<file path="src/rtl/arb_pkg.sv">
// Shared types and constants for the unified IF/MEM memory-port arbiter.
// The access-size encodings are also used by the MEM stage when building dm_size.
package arb_pkg;

  typedef enum logic [1:0] {
    IDLE  = 2'd0,
    ISSUE = 2'd1,
    WAIT  = 2'd2
  } arb_state_e;

  typedef enum logic [1:0] {
    OWN_NONE = 2'd0,
    OWN_IF   = 2'd1,
    OWN_DM   = 2'd2
  } arb_owner_e;

  localparam logic [1:0] MEM_SIZE_B = 2'd0;
  localparam logic [1:0] MEM_SIZE_H = 2'd1;
  localparam logic [1:0] MEM_SIZE_W = 2'd2;

  function automatic logic [3:0] streak_inc(input logic [3:0] cur, input logic [3:0] max);
    return (cur >= max) ? max : cur + 4'd1;
  endfunction

endpackage

</file>
<file path="src/rtl/imem_dmem_port_arbiter.sv">
// Arbitrates one memory port between instruction fetch and load/store, one
// transaction at a time; data wins by default but fetch gets bounded starvation.
module imem_dmem_port_arbiter
  import arb_pkg::*;
#(
  parameter int AWIDTH        = 32,
  parameter int DWIDTH        = 32,
  parameter int MAX_DM_STREAK = 4
) (
  input  logic              clk,
  input  logic              reset,
  input  logic              if_req,
  input  logic [AWIDTH-1:0] if_addr,
  input  logic              if_kill,
  output logic [DWIDTH-1:0] if_rdata,
  output logic              if_valid,
  output logic              if_stall,
  input  logic              dm_req,
  input  logic              dm_we,
  input  logic [AWIDTH-1:0] dm_addr,
  input  logic [DWIDTH-1:0] dm_wdata,
  input  logic [1:0]        dm_size,
  output logic [DWIDTH-1:0] dm_rdata,
  output logic              dm_valid,
  output logic              dm_stall,
  output logic              mem_req,
  output logic              mem_we,
  output logic [AWIDTH-1:0] mem_addr,
  output logic [DWIDTH-1:0] mem_wdata,
  output logic [1:0]        mem_size,
  input  logic              mem_gnt,
  input  logic              mem_rvalid,
  input  logic [DWIDTH-1:0] mem_rdata
);

  localparam logic [3:0] STREAK_MAX = 4'(MAX_DM_STREAK);

  arb_state_e        state_q, state_d;
  arb_owner_e        owner_q, owner_d;
  logic [3:0]        streak_q, streak_d;
  logic              killed_q, killed_d;
  logic              mem_req_q, mem_req_d;
  logic              mem_we_q, mem_we_d;
  logic [AWIDTH-1:0] mem_addr_q, mem_addr_d;
  logic [DWIDTH-1:0] mem_wdata_q, mem_wdata_d;
  logic [1:0]        mem_size_q, mem_size_d;

  logic if_eligible;
  logic if_wins;
  logic rsp_fire;

  // A fetch that is being killed this very cycle must not win the port.
  assign if_eligible = if_req & ~if_kill;
  assign if_wins     = if_eligible & (~dm_req | (streak_q == STREAK_MAX));
  assign rsp_fire    = (state_q == WAIT) & mem_rvalid;

  always_comb begin
    state_d     = state_q;
    owner_d     = owner_q;
    streak_d    = streak_q;
    killed_d    = killed_q;
    mem_req_d   = mem_req_q;
    mem_we_d    = mem_we_q;
    mem_addr_d  = mem_addr_q;
    mem_wdata_d = mem_wdata_q;
    mem_size_d  = mem_size_q;

    if ((owner_q == OWN_IF) && (state_q != IDLE) && if_kill) begin
      killed_d = 1'b1;
    end

    case (state_q)
      IDLE: begin
        if (if_eligible || dm_req) begin
          state_d   = ISSUE;
          mem_req_d = 1'b1;
          killed_d  = 1'b0;
          if (if_wins) begin
            owner_d     = OWN_IF;
            streak_d    = 4'd0;
            mem_we_d    = 1'b0;
            mem_addr_d  = if_addr;
            mem_wdata_d = '0;
            mem_size_d  = MEM_SIZE_W;
          end else begin
            owner_d     = OWN_DM;
            streak_d    = if_req ? streak_inc(streak_q, STREAK_MAX) : 4'd0;
            mem_we_d    = dm_we;
            mem_addr_d  = dm_addr;
            mem_wdata_d = dm_wdata;
            mem_size_d  = dm_size;
          end
        end
      end
      ISSUE: begin
        if (mem_gnt) begin
          state_d     = WAIT;
          mem_req_d   = 1'b0;
          mem_we_d    = 1'b0;
          mem_addr_d  = '0;
          mem_wdata_d = '0;
          mem_size_d  = 2'd0;
        end
      end
      WAIT: begin
        if (mem_rvalid) begin
          state_d  = IDLE;
          owner_d  = OWN_NONE;
          killed_d = 1'b0;
        end
      end
      default: begin
        state_d = IDLE;
        owner_d = OWN_NONE;
      end
    endcase
  end

  always_ff @(posedge clk) begin
    if (reset) begin
      state_q     <= IDLE;
      owner_q     <= OWN_NONE;
      streak_q    <= 4'd0;
      killed_q    <= 1'b0;
      mem_req_q   <= 1'b0;
      mem_we_q    <= 1'b0;
      mem_addr_q  <= '0;
      mem_wdata_q <= '0;
      mem_size_q  <= 2'd0;
    end else begin
      state_q     <= state_d;
      owner_q     <= owner_d;
      streak_q    <= streak_d;
      killed_q    <= killed_d;
      mem_req_q   <= mem_req_d;
      mem_we_q    <= mem_we_d;
      mem_addr_q  <= mem_addr_d;
      mem_wdata_q <= mem_wdata_d;
      mem_size_q  <= mem_size_d;
    end
  end

  // A kill arriving in the response cycle still discards that fetch.
  assign if_valid = rsp_fire & (owner_q == OWN_IF) & ~killed_q & ~if_kill;
  assign dm_valid = rsp_fire & (owner_q == OWN_DM);
  assign if_rdata = if_valid ? mem_rdata : '0;
  assign dm_rdata = dm_valid ? mem_rdata : '0;
  assign if_stall = if_req & ~if_valid;
  assign dm_stall = dm_req & ~dm_valid;

  assign mem_req   = mem_req_q;
  assign mem_we    = mem_we_q;
  assign mem_addr  = mem_addr_q;
  assign mem_wdata = mem_wdata_q;
  assign mem_size  = mem_size_q;

endmodule

</file>
<file path="config.mk">
export PLATFORM = ihp-sg13g2
export DESIGN_NAME = imem_dmem_port_arbiter
export DESIGN_NICKNAME = d
export VERILOG_FILES = /design/src/rtl/arb_pkg.sv /design/src/rtl/imem_dmem_port_arbiter.sv
export SDC_FILE = /design/constraint.sdc
export NUM_CORES = 1
export LEC_CHECK = 0
export ABC_AREA = 1
export BUFFER_PORTS_ARGS = -buffer_cell sg13g2_buf_2
export CAP_MARGIN = 20
export CORE_AREA = 24 24 247 139
export DETAILED_ROUTE_END_ITERATION = 10
export DIE_AREA = 0 0 271 163
export MAX_ROUTING_LAYER = Metal4
export PLACE_DENSITY = 0.61
export SYNTH_ARGS = -nofsm -noshare
export SYNTH_HDL_FRONTEND = slang
export SYNTH_SLANG_ARGS = --single-unit
</file>
<file path="constraint.sdc">
create_clock -name clk -period 0.9 [get_ports clk]
set_input_delay 0.09 -clock clk [delete_from_list [all_inputs] [get_ports clk]]
set_output_delay 0.09 -clock clk [all_outputs]
set_load 0.01 [all_outputs]
</file>
# After elaboration in Yosys (flattened, before gate mapping)
# Index checks and enable logic that the tools add are counted.
# classes
muxes,33
magnitude_cmp,1
reduce_logical,10
n_eq_ne,8
addsub,1
bitwise_logic,16
# ops
cell,n
two-way mux 32 bit,7
one-hot mux 32 bit (2 select lines),2
two-way mux 2 bit,8
two-way mux 4 bit,3
one-hot mux 2 bit (3 select lines),2
AND 1 bit,9
AND reduction 3 bit,3
two-way mux 1 bit,7
"inequality test 2 bit, second input constant",3
NOT 1 bit,6
one-hot mux 1 bit (2 select lines),3
"adder 4 x 1 -> 4 bit, second input constant",1
"equality test 2 x 1 -> 1 bit, second input constant",2
"equality test 2 bit, second input constant",2
"equality test 4 x 3 -> 1 bit, second input constant",1
"greater-or-equal comparator 4 x 3 -> 1 bit, second input constant",1
one-hot mux 2 bit (2 select lines),1
nonzero test 2 bit,2
logical AND 1 bit,2
logical NOT 2 bit,1
AND reduction 2 bit,1
logical OR 1 bit,1
OR 1 bit,1
# totals
word_cells,78
in_bits,138
register_bits,77
output_inout_bits,136

# Longest topological paths before layout
# Gate-level depths: netlist of the first run.
# logic_depth
word_depth,7
depth_mapped,12
depth_no_buf,9

# Worst setup path after synthesis of the first run
# OpenSTA, ideal clock, no wires.
# synth_path
path_kind,reg-to-reg
start,register streak_q[0]
end,"register mem_wdata_q[11], in the netlist mem_wdata[11]"
t_required_ns,0.772
stages_incl_launch_ff,10
t_arrival_ns,0.872
period_less_slack_ns,1.000
n_path_buf,3
path_slack_ns,-0.100
setup_time_ns,0.128
path_cell_list,dfrbpq_1 > nor2_2 > nand2_1 > nand2_1 > buf_8 > nand2_2 > buf_4 > buf_4 > nand4_1 > a21oi_2
# synth_between
elab_chain_cells,6
# synth_rtl
item,line,rtl
from (decl),imem_dmem_port_arbiter.sv:40,"logic [3:0] streak_q, streak_d;"
from (signal assigned),imem_dmem_port_arbiter.sv:133,streak_q <= streak_d;
equality test 4 x 3 -> 1 bit,imem_dmem_port_arbiter.sv:54,assign if_wins = if_eligible & (~dm_req | (streak_q == STREAK_MAX));
OR 1 bit,imem_dmem_port_arbiter.sv:54,
AND 1 bit,imem_dmem_port_arbiter.sv:54,
two-way mux 32 bit,imem_dmem_port_arbiter.sv:78,if (if_wins) begin
two-way mux 32 bit,imem_dmem_port_arbiter.sv:74,if (if_eligible || dm_req) begin
one-hot mux 32 bit (2 select lines),imem_dmem_port_arbiter.sv:72,case (state_q)
to (signal assigned),imem_dmem_port_arbiter.sv:138,mem_wdata_q <= mem_wdata_d;
to (decl),imem_dmem_port_arbiter.sv:45,"logic [DWIDTH-1:0] mem_wdata_q, mem_wdata_d;"
# Every way passes these cells. The select of a mux whose other input is x is not followed.
# A chain may end at the register's enable or synchronous reset.

# Worst setup path in the final report of the first run
# layout_path
start,register state_q[1]
end,output if_rdata[14]
# layout_between
elab_chain_cells,6
# layout_rtl
item,line,rtl
from (decl),imem_dmem_port_arbiter.sv:38,"arb_state_e state_q, state_d;"
from (signal assigned),imem_dmem_port_arbiter.sv:131,state_q <= state_d;
equality test 2 bit,imem_dmem_port_arbiter.sv:55,assign rsp_fire = (state_q == WAIT) & mem_rvalid;
AND 1 bit,imem_dmem_port_arbiter.sv:55,
AND 1 bit (3 in a row),imem_dmem_port_arbiter.sv:144,assign if_valid = rsp_fire & (owner_q == OWN_IF) & ~killed_q & ~if_kill;
two-way mux 32 bit,imem_dmem_port_arbiter.sv:146,assign if_rdata = if_valid ? mem_rdata : '0;
to (decl),imem_dmem_port_arbiter.sv:15,"output logic [DWIDTH-1:0] if_rdata,"
# Every way passes these cells.

==> out/results.tsv, run 1 <==
stage	metric	value	unit
outcome	outcome	finished, violations left	
outcome	violations in the final reports	max-fanout violations, negative setup slack	
placed_design	final weighted congestion of routability-driven global placement	0.7579	
worst_setup_path	capture point of the critical path	if_rdata[14]	
detailed_routing	final wirelength	27950	um
placed_design	count of input and output buffers	273	
clocking	TritonCTS clock tree	done	
detailed_routing	via-per-instance ratio	4.735	
clocking	Skew-Pair Late Insertion Delay	0.29	ns
detailed_routing	DRC violations left	0	
placed_design	worst slack, placed	-0.2060	ns
timing	Min Hold Slack	0.01402	ns
worst_setup_path	worst setup path class	reg -> out	
floorplan	Initial Utilization	35.12	%
detailed_routing	Post-DRT Antenna Nets	0	
timing	Fin Clk Skew	0.005170	ns
worst_setup_path	startpoint type of the worst setup path	register	
clocking	maximum root-to-sink buffer count	2	
timing	f_max	0.8041	GHz
finish	fillcell total	1277	
timing	final worst-path setup slack	-0.3436	ns
floorplan	Vert. Die Dim	163	um
floorplan	floorplan die width	271	um
clocking	number of buffers added by the clock tree synthesis step	17	
pwr	leakage power total	727.5	nW
detailed_routing	WL per Instance	25.34	um
worst_setup_path	Req. time, crit path	0.81	ns
placed_design	DP Wirelength	22210	um
logic_synthesis	Post-Syn Area	8575	um^2
pwr	areal power density over the cells	746.9	nW/um^2
grt	remaining global-route overflow	0	
clocking	CTS H-Tree Depth	4	
grt	global-route total usage across every layer	11.09	%
detailed_routing	via count	5223	
grt	number of antenna violations at the first check in global routing	0	
logic_synthesis	per-instance average area after synthesis	14.41	um^2
logic_synthesis	flops & latches, synth	76	
timing	final hold violations	0	
finish	synthesis-to-finish area growth	75.88	%
timing	number of max-fanout violations in the final report	1	
finish	number of nets in the layout	1228	
worst_setup_path	Critical path buffers and inverters	6	
worst_setup_path	start point of the critical path	state_q[1]$_SDFFE_PP0P_	
clocking	clk sink count	76	
worst_setup_path	slowest library cell on the worst path	dfrbpq_2	
finish	Final Util	61.77	%
grt	global-route wire length before repair	40100	um
worst_setup_path	critical path depth	9	
detailed_routing	number of violations reported at the end of detailed-routing iteration 0	266	
worst_setup_path	Reg2Reg Depth	10	
logic_synthesis	share of synthesized area occupied by flip-flops and latches	43.42	%
floorplan	row cnt	29	
timing	number of slew-limit violations in the final report	0	
grt	number of global-route vias before repair	5405	
worst_setup_path	type of element capturing the critical path	output pin	
floorplan	ports placed on the boundary	274	
logic_synthesis	warnings from Yosys	1	
worst_setup_path	cell repeated most along the worst path	inv_2	
finish	Finished Cell Area	15080	um^2
floorplan	die outline area	44170	um^2
worst_setup_path	critical path's largest stage delay	0.19	ns
job	Max-Cap Viols	0	
clocking	Root Driver	buf_8	
worst_setup_path	kind of cell adding the most delay to the critical path	buffers and inverters	
worst_hold_path	classification of the worst-slack hold path	in -> reg	
worst_setup_path	destination of the worst register-to-register timing path	mem_addr[4]$_SDFFE_PP0P_	
floorplan	Taps Inserted	0	
floorplan	Placeable Area	24410	um^2
timing	transition time at the pin with the least slew margin	0.1775	ns
worst_setup_path	origin of the critical flop-to-flop path	state_q[0]$_SDFFE_PP0P_	
pwr	largest voltage drop on the vdd net	0.02496	V
worst_setup_path	R2R Setup Slk	-0.29	ns
worst_setup_path	CP arrival	1.15	ns
timing	total negative slack for setup checks	-39.10	ns
worst_setup_path	maximum fanout along the worst path	8	
placed_design	dpl cell area	12190	um^2
detailed_routing	iteration count of the initial detailed-routing pass	4	
timing	number of setup violations in the final report	142	
logic_synthesis	number of distinct library cells after synthesis	26	
worst_setup_path	cell-by-cell trace of the critical path	inv_2 -> nor3_2 -> inv_2 -> nor2_2 -> inv_2 -> buf_8 -> buf_2 -> nor2_1 -> buf_2	
logic_synthesis	post-synthesis cell count	595	
timing	unrepaired setup endpoints after global routing	yes	
clocking	clock-pin slew on the worst setup and hold paths	0.03	ns
timing	post-route minimum period	1.244	ns
grt	maximum number of pins on one net before global-route repair	17	
finish	fraction of layout cells with a size suffix above 1	55.58	%
timing	post-route clock period utilization	138.2	%
timing	max_slew headroom	92.92	%
finish	ant diodes	0	
worst_hold_path	worst hold stages	3	
## cells by family (layout without fill, tap and decap cells)
family	Yosys count	count (layout)	share of synthesized area, %
flops	76	76	43.42
buf+inv	136	569	13.52
other cells	1	76	0.08464
simple gates	310	310	31.55
compound gates	72	72	11.43
## cell type report
cell class	instances	area, um^2	area share, %
inverter	97	567.9	3.766
tie	76	551.6	3.657
clock buffer	28	829.2	5.498
sequential	76	3730	24.74
timing repair buffer	440	5347	35.45
clock inverter	4	21.77	0.1444
multi-input combinational	382	4033	26.74
## routing by layer
layer	vias up	part of all wire, %	track usage, %	routed length, um
Metal5	-	0	-	0
Metal4	0	4.1	0.4375	1139
Metal3	107	33	10.04	9346
Metal2	2287	62	23.10	17470
Metal1	2829	-	-	-
## worst register-to-register path, stage delays in order (launching register included)
cell and delay [ns]:
dfrbpq_2 0.19, buf_2 0.09, nor2_2 0.06, nor2b_2 0.19, buf_8 0.12, nor2b_2 0.05, buf_2 0.11, buf_16 0.09
buf_2 0.08, nand2_2 0.03, a21oi_2 0.05
## where the power goes
group,total (mW),internal (mW),switching (mW)
sequential,5.03,4.91,0.112
clock,3.99,2.81,1.18
combinational,2.25,1.25,0.997
## worst min path at each step
stage,start,end,slack [ns]
3_3_place_gp,dm_wdata[29],mem_wdata[29]$_SDFFE_PP0P_,0.27
3_5_place_dp,dm_wdata[12],mem_wdata[12]$_SDFFE_PP0P_,0.28
2_1_floorplan,if_req,streak_q[1]$_SDFFE_PP0P_,0.20
4_1_cts,mem_gnt,state_q[0]$_SDFFE_PP0P_,0.004
5_1_grt,dm_size[1],mem_size[1]$_SDFFE_PP0P_,0.008
6_report,dm_size[1],mem_size[1]$_SDFFE_PP0P_,0.01
## cell usage after synthesis, drive strengths merged
library cell	n	share of area (%)
nand2	145	15
inv	97	6.3
nor2	78	6.9
dfrbpq	76	43
a21oi	70	11
nand3	57	6.0
buf	39	7.2
nor2b	16	1.9
nand4	7	0.89
nor3	2	0.21
nor4	2	0.25
o21ai	2	0.21
nand2b	1	0.11
nand3b	1	0.15
or4	1	0.17
tiehi	1	0.085
## flip-flops by register name (all words and copies together), names as in the netlist
| name | count |
|---|---|
| killed_q | 1 |
| mem_addr | 32 |
| mem_req | 1 |
| mem_size | 2 |
| mem_wdata | 32 |
| mem_we | 1 |
| owner_q | 2 |
| state_q | 2 |
| streak_q | 3 |
## what timing repair did
item	4_1_cts	5_1_grt
setup endpoints to repair	140	144
gates cloned	0	0
hold buffers	35	0
hold endpoints to repair	37	0
gates resized for setup	152	29
setup buffers	23	12
pin swaps	53	7
## layout by cell type (no fill, tap or decap), drive strengths merged
cell type    instances
nor2                78
nor3                 2
dfrbpq              76
dlygate4sd3         35
nand3b               1
nand2b               1
nor2b               16
tiehi               76
nand3               57
or4                  1
nand2              145
nand4                7
o21ai                2
nor4                 2
inv                101
buf                433
a21oi               70
## through the flow
| step | total power [mW] | instances |
|---|---|---|
| after floorplan | 6.004 | 670 |
| after global placement | 6.641 | 1008 |
| after detailed placement | 6.666 | 1008 |
| after CTS | 11.27 | 1095 |
| after global routing | 11.68 | 1103 |
| final | 11.26 | 1103 |
(Power assumes the default switching activity.)
==> inputs of run 2 (changes only) <==
--- a/config.mk
+++ b/config.mk
@@ -6,7 +6,7 @@
 export NUM_CORES = 1
 export LEC_CHECK = 0
 export ABC_AREA = 1
-export BUFFER_PORTS_ARGS = -buffer_cell sg13g2_buf_2
+export BUFFER_PORTS_ARGS = -buffer_cell sg13g2_buf_4
 export CAP_MARGIN = 20
 export CORE_AREA = 24 24 247 139
 export DETAILED_ROUTE_END_ITERATION = 10
==> run 2 against run 1 <==
  * The run still ends with max-fanout violations, negative setup slack unresolved
  * Final area up 13%
  * Hold slack improved by 0.024 ns
  * Via count shrank 1.3%
  * Wire length grew 2.2%
  * Sequential power hardly changed
  * Sequential share of layout area down 2.8 points
  * Clock power about the same
  * Die area stayed put
  * Global-route usage rose by 0.29 points
  * Count of clock-buffer cells in the layout shrank 1
  * Critical path type unchanged
==> out/results.tsv, run 2 (synthesis results as in run 1) <==
stage	metric	value	unit
outcome	outcome	finished, violations left	
outcome	violations in the final reports	max-fanout violations, negative setup slack	
timing	post-route clock period utilization	140.9	%
clocking	clock-pin slew on the worst setup and hold paths	0.03	ns
floorplan	ports placed on the boundary	274	
detailed_routing	DRC violations left	0	
placed_design	final weighted congestion of routability-driven global placement	0.7559	
detailed_routing	WL per Instance	25.71	um
finish	area occupied by multi-input gates	4079	um^2
clocking	clk sink count	76	
detailed_routing	via count	5156	
finish	area used by sequential logic in the layout	3734	um^2
timing	f_max	0.7886	GHz
timing	number of max-fanout violations in the final report	1	
clocking	Root Driver	buf_8	
timing	max_slew headroom	93.23	%
clocking	TritonCTS clock tree	done	
floorplan	Initial Utilization	35.12	%
grt	global-route total usage across every layer	11.38	%
finish	Finished Cell Area	16990	um^2
clocking	CTS H-Tree Depth	4	
pwr	largest voltage drop on the vdd net	0.05077	V
clocking	Skew-Pair Late Insertion Delay	0.30	ns
worst_setup_path	CP arrival	1.18	ns
placed_design	Post-Place Cells	1006	
grt	remaining global-route overflow	0	
finish	ant diodes	0	
pwr	combinational power share	22.3	%
worst_setup_path	critical path's largest stage delay	0.21	ns
worst_setup_path	cell repeated most along the worst path	buf_8	
worst_setup_path	Critical path buffers and inverters	4	
pwr	portion of total power attributed to sequential cells	43.3	%
pwr	fraction of power consumed by the clock network	34.4	%
finish	synthesis-to-finish area growth	98.10	%
worst_setup_path	startpoint type of the worst setup path	register	
timing	Fin Clk Skew	0.007553	ns
floorplan	Placeable Area	24410	um^2
job	Max-Cap Viols	0	
finish	top library cells by usage in the layout, fill and taps aside	250 x buf_4, 99 x nand2_2, 93 x inv_1	
detailed_routing	iteration count of the initial detailed-routing pass	4	
worst_setup_path	slowest library cell on the worst path	or4_1	
finish	number of nets in the layout	1237	
timing	transition time at the pin with the least slew margin	0.1698	ns
grt	global-route wire length before repair	40740	um
pwr	fraction of power spent switching nets	20.15	%
finish	fraction of layout cells with a size suffix above 1	56.44	%
worst_hold_path	worst hold stages	4	
worst_setup_path	cell-by-cell trace of the critical path	or4_1 -> nor2_2 -> inv_2 -> buf_8 -> buf_8 -> nor2_2 -> buf_8	
floorplan	Taps Inserted	0	
timing	final worst-path setup slack	-0.3681	ns
timing	number of slew-limit violations in the final report	0	
pwr	internal power	9.268	mW
timing	number of setup violations in the final report	142	
timing	post-route minimum period	1.268	ns
finish	most common cell after layout, fill and taps aside	buf_4	
detailed_routing	via-per-instance ratio	4.641	
floorplan	die outline area	44170	um^2
timing	final hold violations	0	
detailed_routing	Post-DRT Antenna Nets	0	
timing	Min Hold Slack	0.03788	ns
detailed_routing	number of violations reported at the end of detailed-routing iteration 0	253	
floorplan	Vert. Die Dim	163	um
grt	maximum number of pins on one net before global-route repair	17	
clocking	maximum root-to-sink buffer count	2	
grt	number of antenna violations at the first check in global routing	0	
timing	unrepaired setup endpoints after global routing	yes	
floorplan	row cnt	29	
clocking	number of buffers added by the clock tree synthesis step	17	
worst_setup_path	maximum fanout along the worst path	8	
grt	number of global-route vias before repair	5476	
worst_setup_path	Req. time, crit path	0.81	ns
finish	post-route non-filler standard cell count	1111	
floorplan	floorplan die width	271	um
finish	fillcell total	1160	
worst_setup_path	type of element capturing the critical path	output pin	
pwr	leakage power total	660.9	nW
worst_hold_path	classification of the worst-slack hold path	in -> reg	
pwr	areal power density over the cells	683.3	nW/um^2
pwr	Switching Power	2.339	mW
placed_design	DP Wirelength	22730	um
placed_design	count of input and output buffers	273	
worst_setup_path	critical path depth	7	
detailed_routing	final wirelength	28570	um
worst_setup_path	worst setup path class	reg -> out	
worst_setup_path	Reg2Reg Depth	12	
placed_design	dpl cell area	13550	um^2
worst_setup_path	kind of cell adding the most delay to the critical path	simple AND/OR/NAND/NOR gates	
run 2: layout make-up:
class	count	share of cell area (%)
clock buffers	27	4.839
inverters	97	3.504
tie cells	76	3.247
repair buffers	449	42.29
multi-input cells	382	24.01
clock inverters	4	0.1282
flip-flops and latches	76	21.98
run 2: final timing paths:
check / from / end / slack, ns
worst min-delay path: if_addr[27] / mem_addr[27]$_SDFFE_PP0P_ / 0.04
worst min register to register: mem_wdata[28]$_SDFFE_PP0P_ / mem_wdata[28]$_SDFFE_PP0P_ / 0.30
worst max-delay path: owner_q[1]$_SDFFE_PP0P_ / if_rdata[4] / -0.37
worst max register to register: state_q[0]$_SDFFE_PP0P_ / mem_wdata[31]$_SDFFE_PP0P_ / -0.35
run 2: power groups by stage:
| stage | registers (mW) | logic, mW | clock network, mW |
|---|---|---|---|
| 6_report | 5.03 | 2.59 | 3.99 |
| 5_1_grt | 5.05 | 2.77 | 4.21 |
| 4_1_cts | 5.03 | 2.19 | 4.08 |
| 3_5_place_dp | 5.07 | 1.83 | 0 |
| 3_3_place_gp | 5.07 | 1.82 | 0 |
| 2_1_floorplan | 5.10 | 0.906 | 0 |
run 2: tightest hold or removal path: stages:
cell,delay (ns)
buf_4,0.06
nand2_2,0.03
nor2b_1,0.09
nor2b_1,0.03
run 2: stage by stage:
step	util [%]	setup TNS, ns	power, mW	setup WS [ns]
after global placement	55.51	-22.34	6.881	-0.2165
after detailed placement	55.51	-23.97	6.896	-0.2378
final	69.57	-45.03	11.61	-0.3681
after CTS	65.70	-35.93	11.31	-0.3723
after global routing	69.57	-54.90	12.04	-0.4541
after floorplan	-	-2.571	6.004	-0.05503
run 2: per-layer routing:
layer / wire [um] / track usage (%)
Metal5: 0 / -
Metal2: 18080 / 23.26
Metal3: 10070 / 10.99
Metal4: 415 / 0
run 2: repair_timing:
action | 4_1_cts | 5_1_grt
resized for setup | 150 | 101
hold buffers | 35 | 0
hold endpoints to repair | 35 | 0
pin swaps | 31 | 44
setup endpoints to repair | 139 | 143
setup buffers | 26 | 25
==> inputs of run 3 (changes only) <==
--- a/config.mk
+++ b/config.mk
@@ -8,11 +8,13 @@
 export ABC_AREA = 1
 export BUFFER_PORTS_ARGS = -buffer_cell sg13g2_buf_4
 export CAP_MARGIN = 20
-export CORE_AREA = 24 24 247 139
+export CELL_PAD_IN_SITES_DETAIL_PLACEMENT = 0
+export CELL_PAD_IN_SITES_GLOBAL_PLACEMENT = 1
+export CORE_AREA = 24 24 257 144
 export DETAILED_ROUTE_END_ITERATION = 10
-export DIE_AREA = 0 0 271 163
+export DIE_AREA = 0 0 281 168
 export MAX_ROUTING_LAYER = Metal4
-export PLACE_DENSITY = 0.61
+export PLACE_DENSITY = 0.75
 export SYNTH_ARGS = -nofsm -noshare
 export SYNTH_HDL_FRONTEND = slang
 export SYNTH_SLANG_ARGS = --single-unit
==> run 3 against run 2 <==
  * The run still ends with max-fanout violations, negative setup slack unresolved
  * Clock skew down 0.0019 ns
  * Sequential cell count is the same
  * Worst setup slack improved by 0.0055 ns
  * Combinational power decreased by 2%
  * Critical path depth increased by 2
  * Non-clock buffer count decreased by 14
  * Clock power about the same
  * Count of clock-buffer cells in the layout unchanged
  * Final area decreased by 0.35%
  * Via count decreased by 0.33%
  * Largest cell class unchanged
==> out/results.tsv, run 3 (synthesis results as in run 1) <==
stage	metric	value	unit
outcome	outcome	finished, violations left	
outcome	violations in the final reports	max-fanout violations, negative setup slack	
floorplan	Taps Inserted	0	
floorplan	Vert. Die Dim	168	um
timing	final hold violations	0	
detailed_routing	final wirelength	29520	um
worst_hold_path	classification of the worst-slack hold path	in -> reg	
detailed_routing	WL per Instance	26.91	um
floorplan	floorplan die width	281	um
floorplan	die outline area	47210	um^2
finish	ant diodes	0	
finish	area used by sequential logic in the layout	3732	um^2
pwr	internal power	9.232	mW
clocking	CTS H-Tree Depth	4	
grt	number of global-route vias before repair	5794	
clocking	maximum root-to-sink buffer count	2	
timing	max_slew headroom	92.41	%
placed_design	dpl cell area	13620	um^2
grt	maximum number of pins on one net before global-route repair	17	
placed_design	final weighted congestion of routability-driven global placement	0.6672	
timing	f_max	0.7921	GHz
clocking	Skew-Pair Late Insertion Delay	0.29	ns
clocking	number of buffers added by the clock tree synthesis step	17	
finish	number of nets in the layout	1223	
finish	fillcell total	1415	
detailed_routing	DRC violations left	0	
grt	global-route total usage across every layer	11.09	%
grt	remaining global-route overflow	0	
pwr	leakage power total	836.9	nW
grt	global-route wire length before repair	42750	um
timing	final worst-path setup slack	-0.3625	ns
worst_setup_path	startpoint type of the worst setup path	register	
worst_setup_path	CP arrival	1.17	ns
finish	most common cell after layout, fill and taps aside	buf_4	
worst_setup_path	maximum fanout along the worst path	7	
detailed_routing	via count	5139	
placed_design	worst slack, placed	-0.2206	ns
pwr	fraction of power spent switching nets	20.21	%
pwr	portion of total power attributed to sequential cells	43.5	%
detailed_routing	iteration count of the initial detailed-routing pass	4	
timing	post-route clock period utilization	140.3	%
pwr	Switching Power	2.339	mW
finish	synthesis-to-finish area growth	97.40	%
timing	number of slew-limit violations in the final report	0	
floorplan	row cnt	31	
worst_setup_path	type of element capturing the critical path	output pin	
clocking	TritonCTS clock tree	done	
detailed_routing	number of violations reported at the end of detailed-routing iteration 0	167	
floorplan	Placeable Area	27280	um^2
detailed_routing	Post-DRT Antenna Nets	0	
finish	fraction of layout cells with a size suffix above 1	57.16	%
timing	transition time at the pin with the least slew margin	0.1903	ns
clocking	Root Driver	buf_8	
timing	Min Hold Slack	0.03631	ns
pwr	combinational power share	22.0	%
pwr	areal power density over the cells	683.6	nW/um^2
detailed_routing	via-per-instance ratio	4.685	
grt	number of antenna violations at the first check in global routing	0	
placed_design	count of input and output buffers	273	
finish	Finished Cell Area	16930	um^2
timing	number of max-fanout violations in the final report	1	
timing	post-route minimum period	1.263	ns
pwr	fraction of power consumed by the clock network	34.5	%
finish	top library cells by usage in the layout, fill and taps aside	258 x buf_4, 97 x nand2_2, 92 x inv_1	
pwr	largest voltage drop on the vdd net	0.01772	V
placed_design	DP Wirelength	24170	um
job	Max-Cap Viols	0	
timing	total negative slack for setup checks	-42.45	ns
timing	Fin Clk Skew	0.005702	ns
timing	unrepaired setup endpoints after global routing	yes	
worst_setup_path	worst setup path class	reg -> out	
pwr	total power	11.57	mW
floorplan	ports placed on the boundary	274	
clocking	clk sink count	76	
floorplan	Initial Utilization	31.43	%
clocking	clock-pin slew on the worst setup and hold paths	0.03	ns
finish	area occupied by multi-input gates	4077	um^2
worst_setup_path	Req. time, crit path	0.81	ns
timing	number of setup violations in the final report	143	
==> run 3: layer usage <==
metal	global-route usage (%)	wire, um
Metal2	19.68	16900
Metal3	13.04	12480
Metal4	0	147
Metal5	-	0
==> run 3: critical path, stage by stage (launching register included) <==
cell and delay (ns):
dfrbpq_2 0.19, inv_2 0.03, nor3_2 0.13, inv_2 0.06
nor2_2 0.09, inv_4 0.06, buf_16 0.09, buf_16 0.07
nor2_2 0.08, buf_8 0.09
==> run 3: path summary, 6_finish.rpt <==
| kind | end | depth (start not counted) | from | slack, ns |
|---|---|---|---|---|
| min reg2reg | mem_wdata[15]$_SDFFE_PP0P_ | 2 | mem_wdata[15]$_SDFFE_PP0P_ | 0.30 |
| max | dm_rdata[29] | 9 | state_q[1]$_SDFFE_PP0P_ | -0.36 |
| max reg2reg | mem_wdata[10]$_SDFFE_PP0P_ | 11 | state_q[1]$_SDFFE_PP0P_ | -0.34 |
| min | mem_addr[28]$_SDFFE_PP0P_ | 4 | if_addr[28] | 0.04 |
==> run 3: per-stage QoR <==
step / cells / util (%)
5_1_grt: 1097 / 62.05
2_1_floorplan: 670 / -
3_3_place_gp: 1007 / 49.92
3_5_place_dp: 1007 / 49.92
4_1_cts: 1091 / 60.72
6_report: 1097 / 62.05
==> run 3: layout make-up <==
cell class	instances	share of cell area (%)
clock buffer	27	4.856
tie	76	3.259
inverter	97	3.452
sequential	76	22.05
clock inverter	4	0.1286
timing repair buffer	435	42.17
multi-input combinational	382	24.09
==> run 3: power groups by stage <==
stage	logic [mW]	registers [mW]	clock network, mW
floorplan	0.906	5.10	0
global placement	1.85	5.07	0
detailed placement	1.85	5.08	0
CTS	2.50	5.04	4.08
global route	2.73	5.06	4.24
finish	2.55	5.04	3.99
==> run 3: repair_timing <==
item	in CTS	in global routing
pin swaps	48	12
endpoints found under the hold margin	37	0
endpoints found under the setup margin	140	143
setup buffers	27	9
hold buffers	36	0
resized for setup	192	42
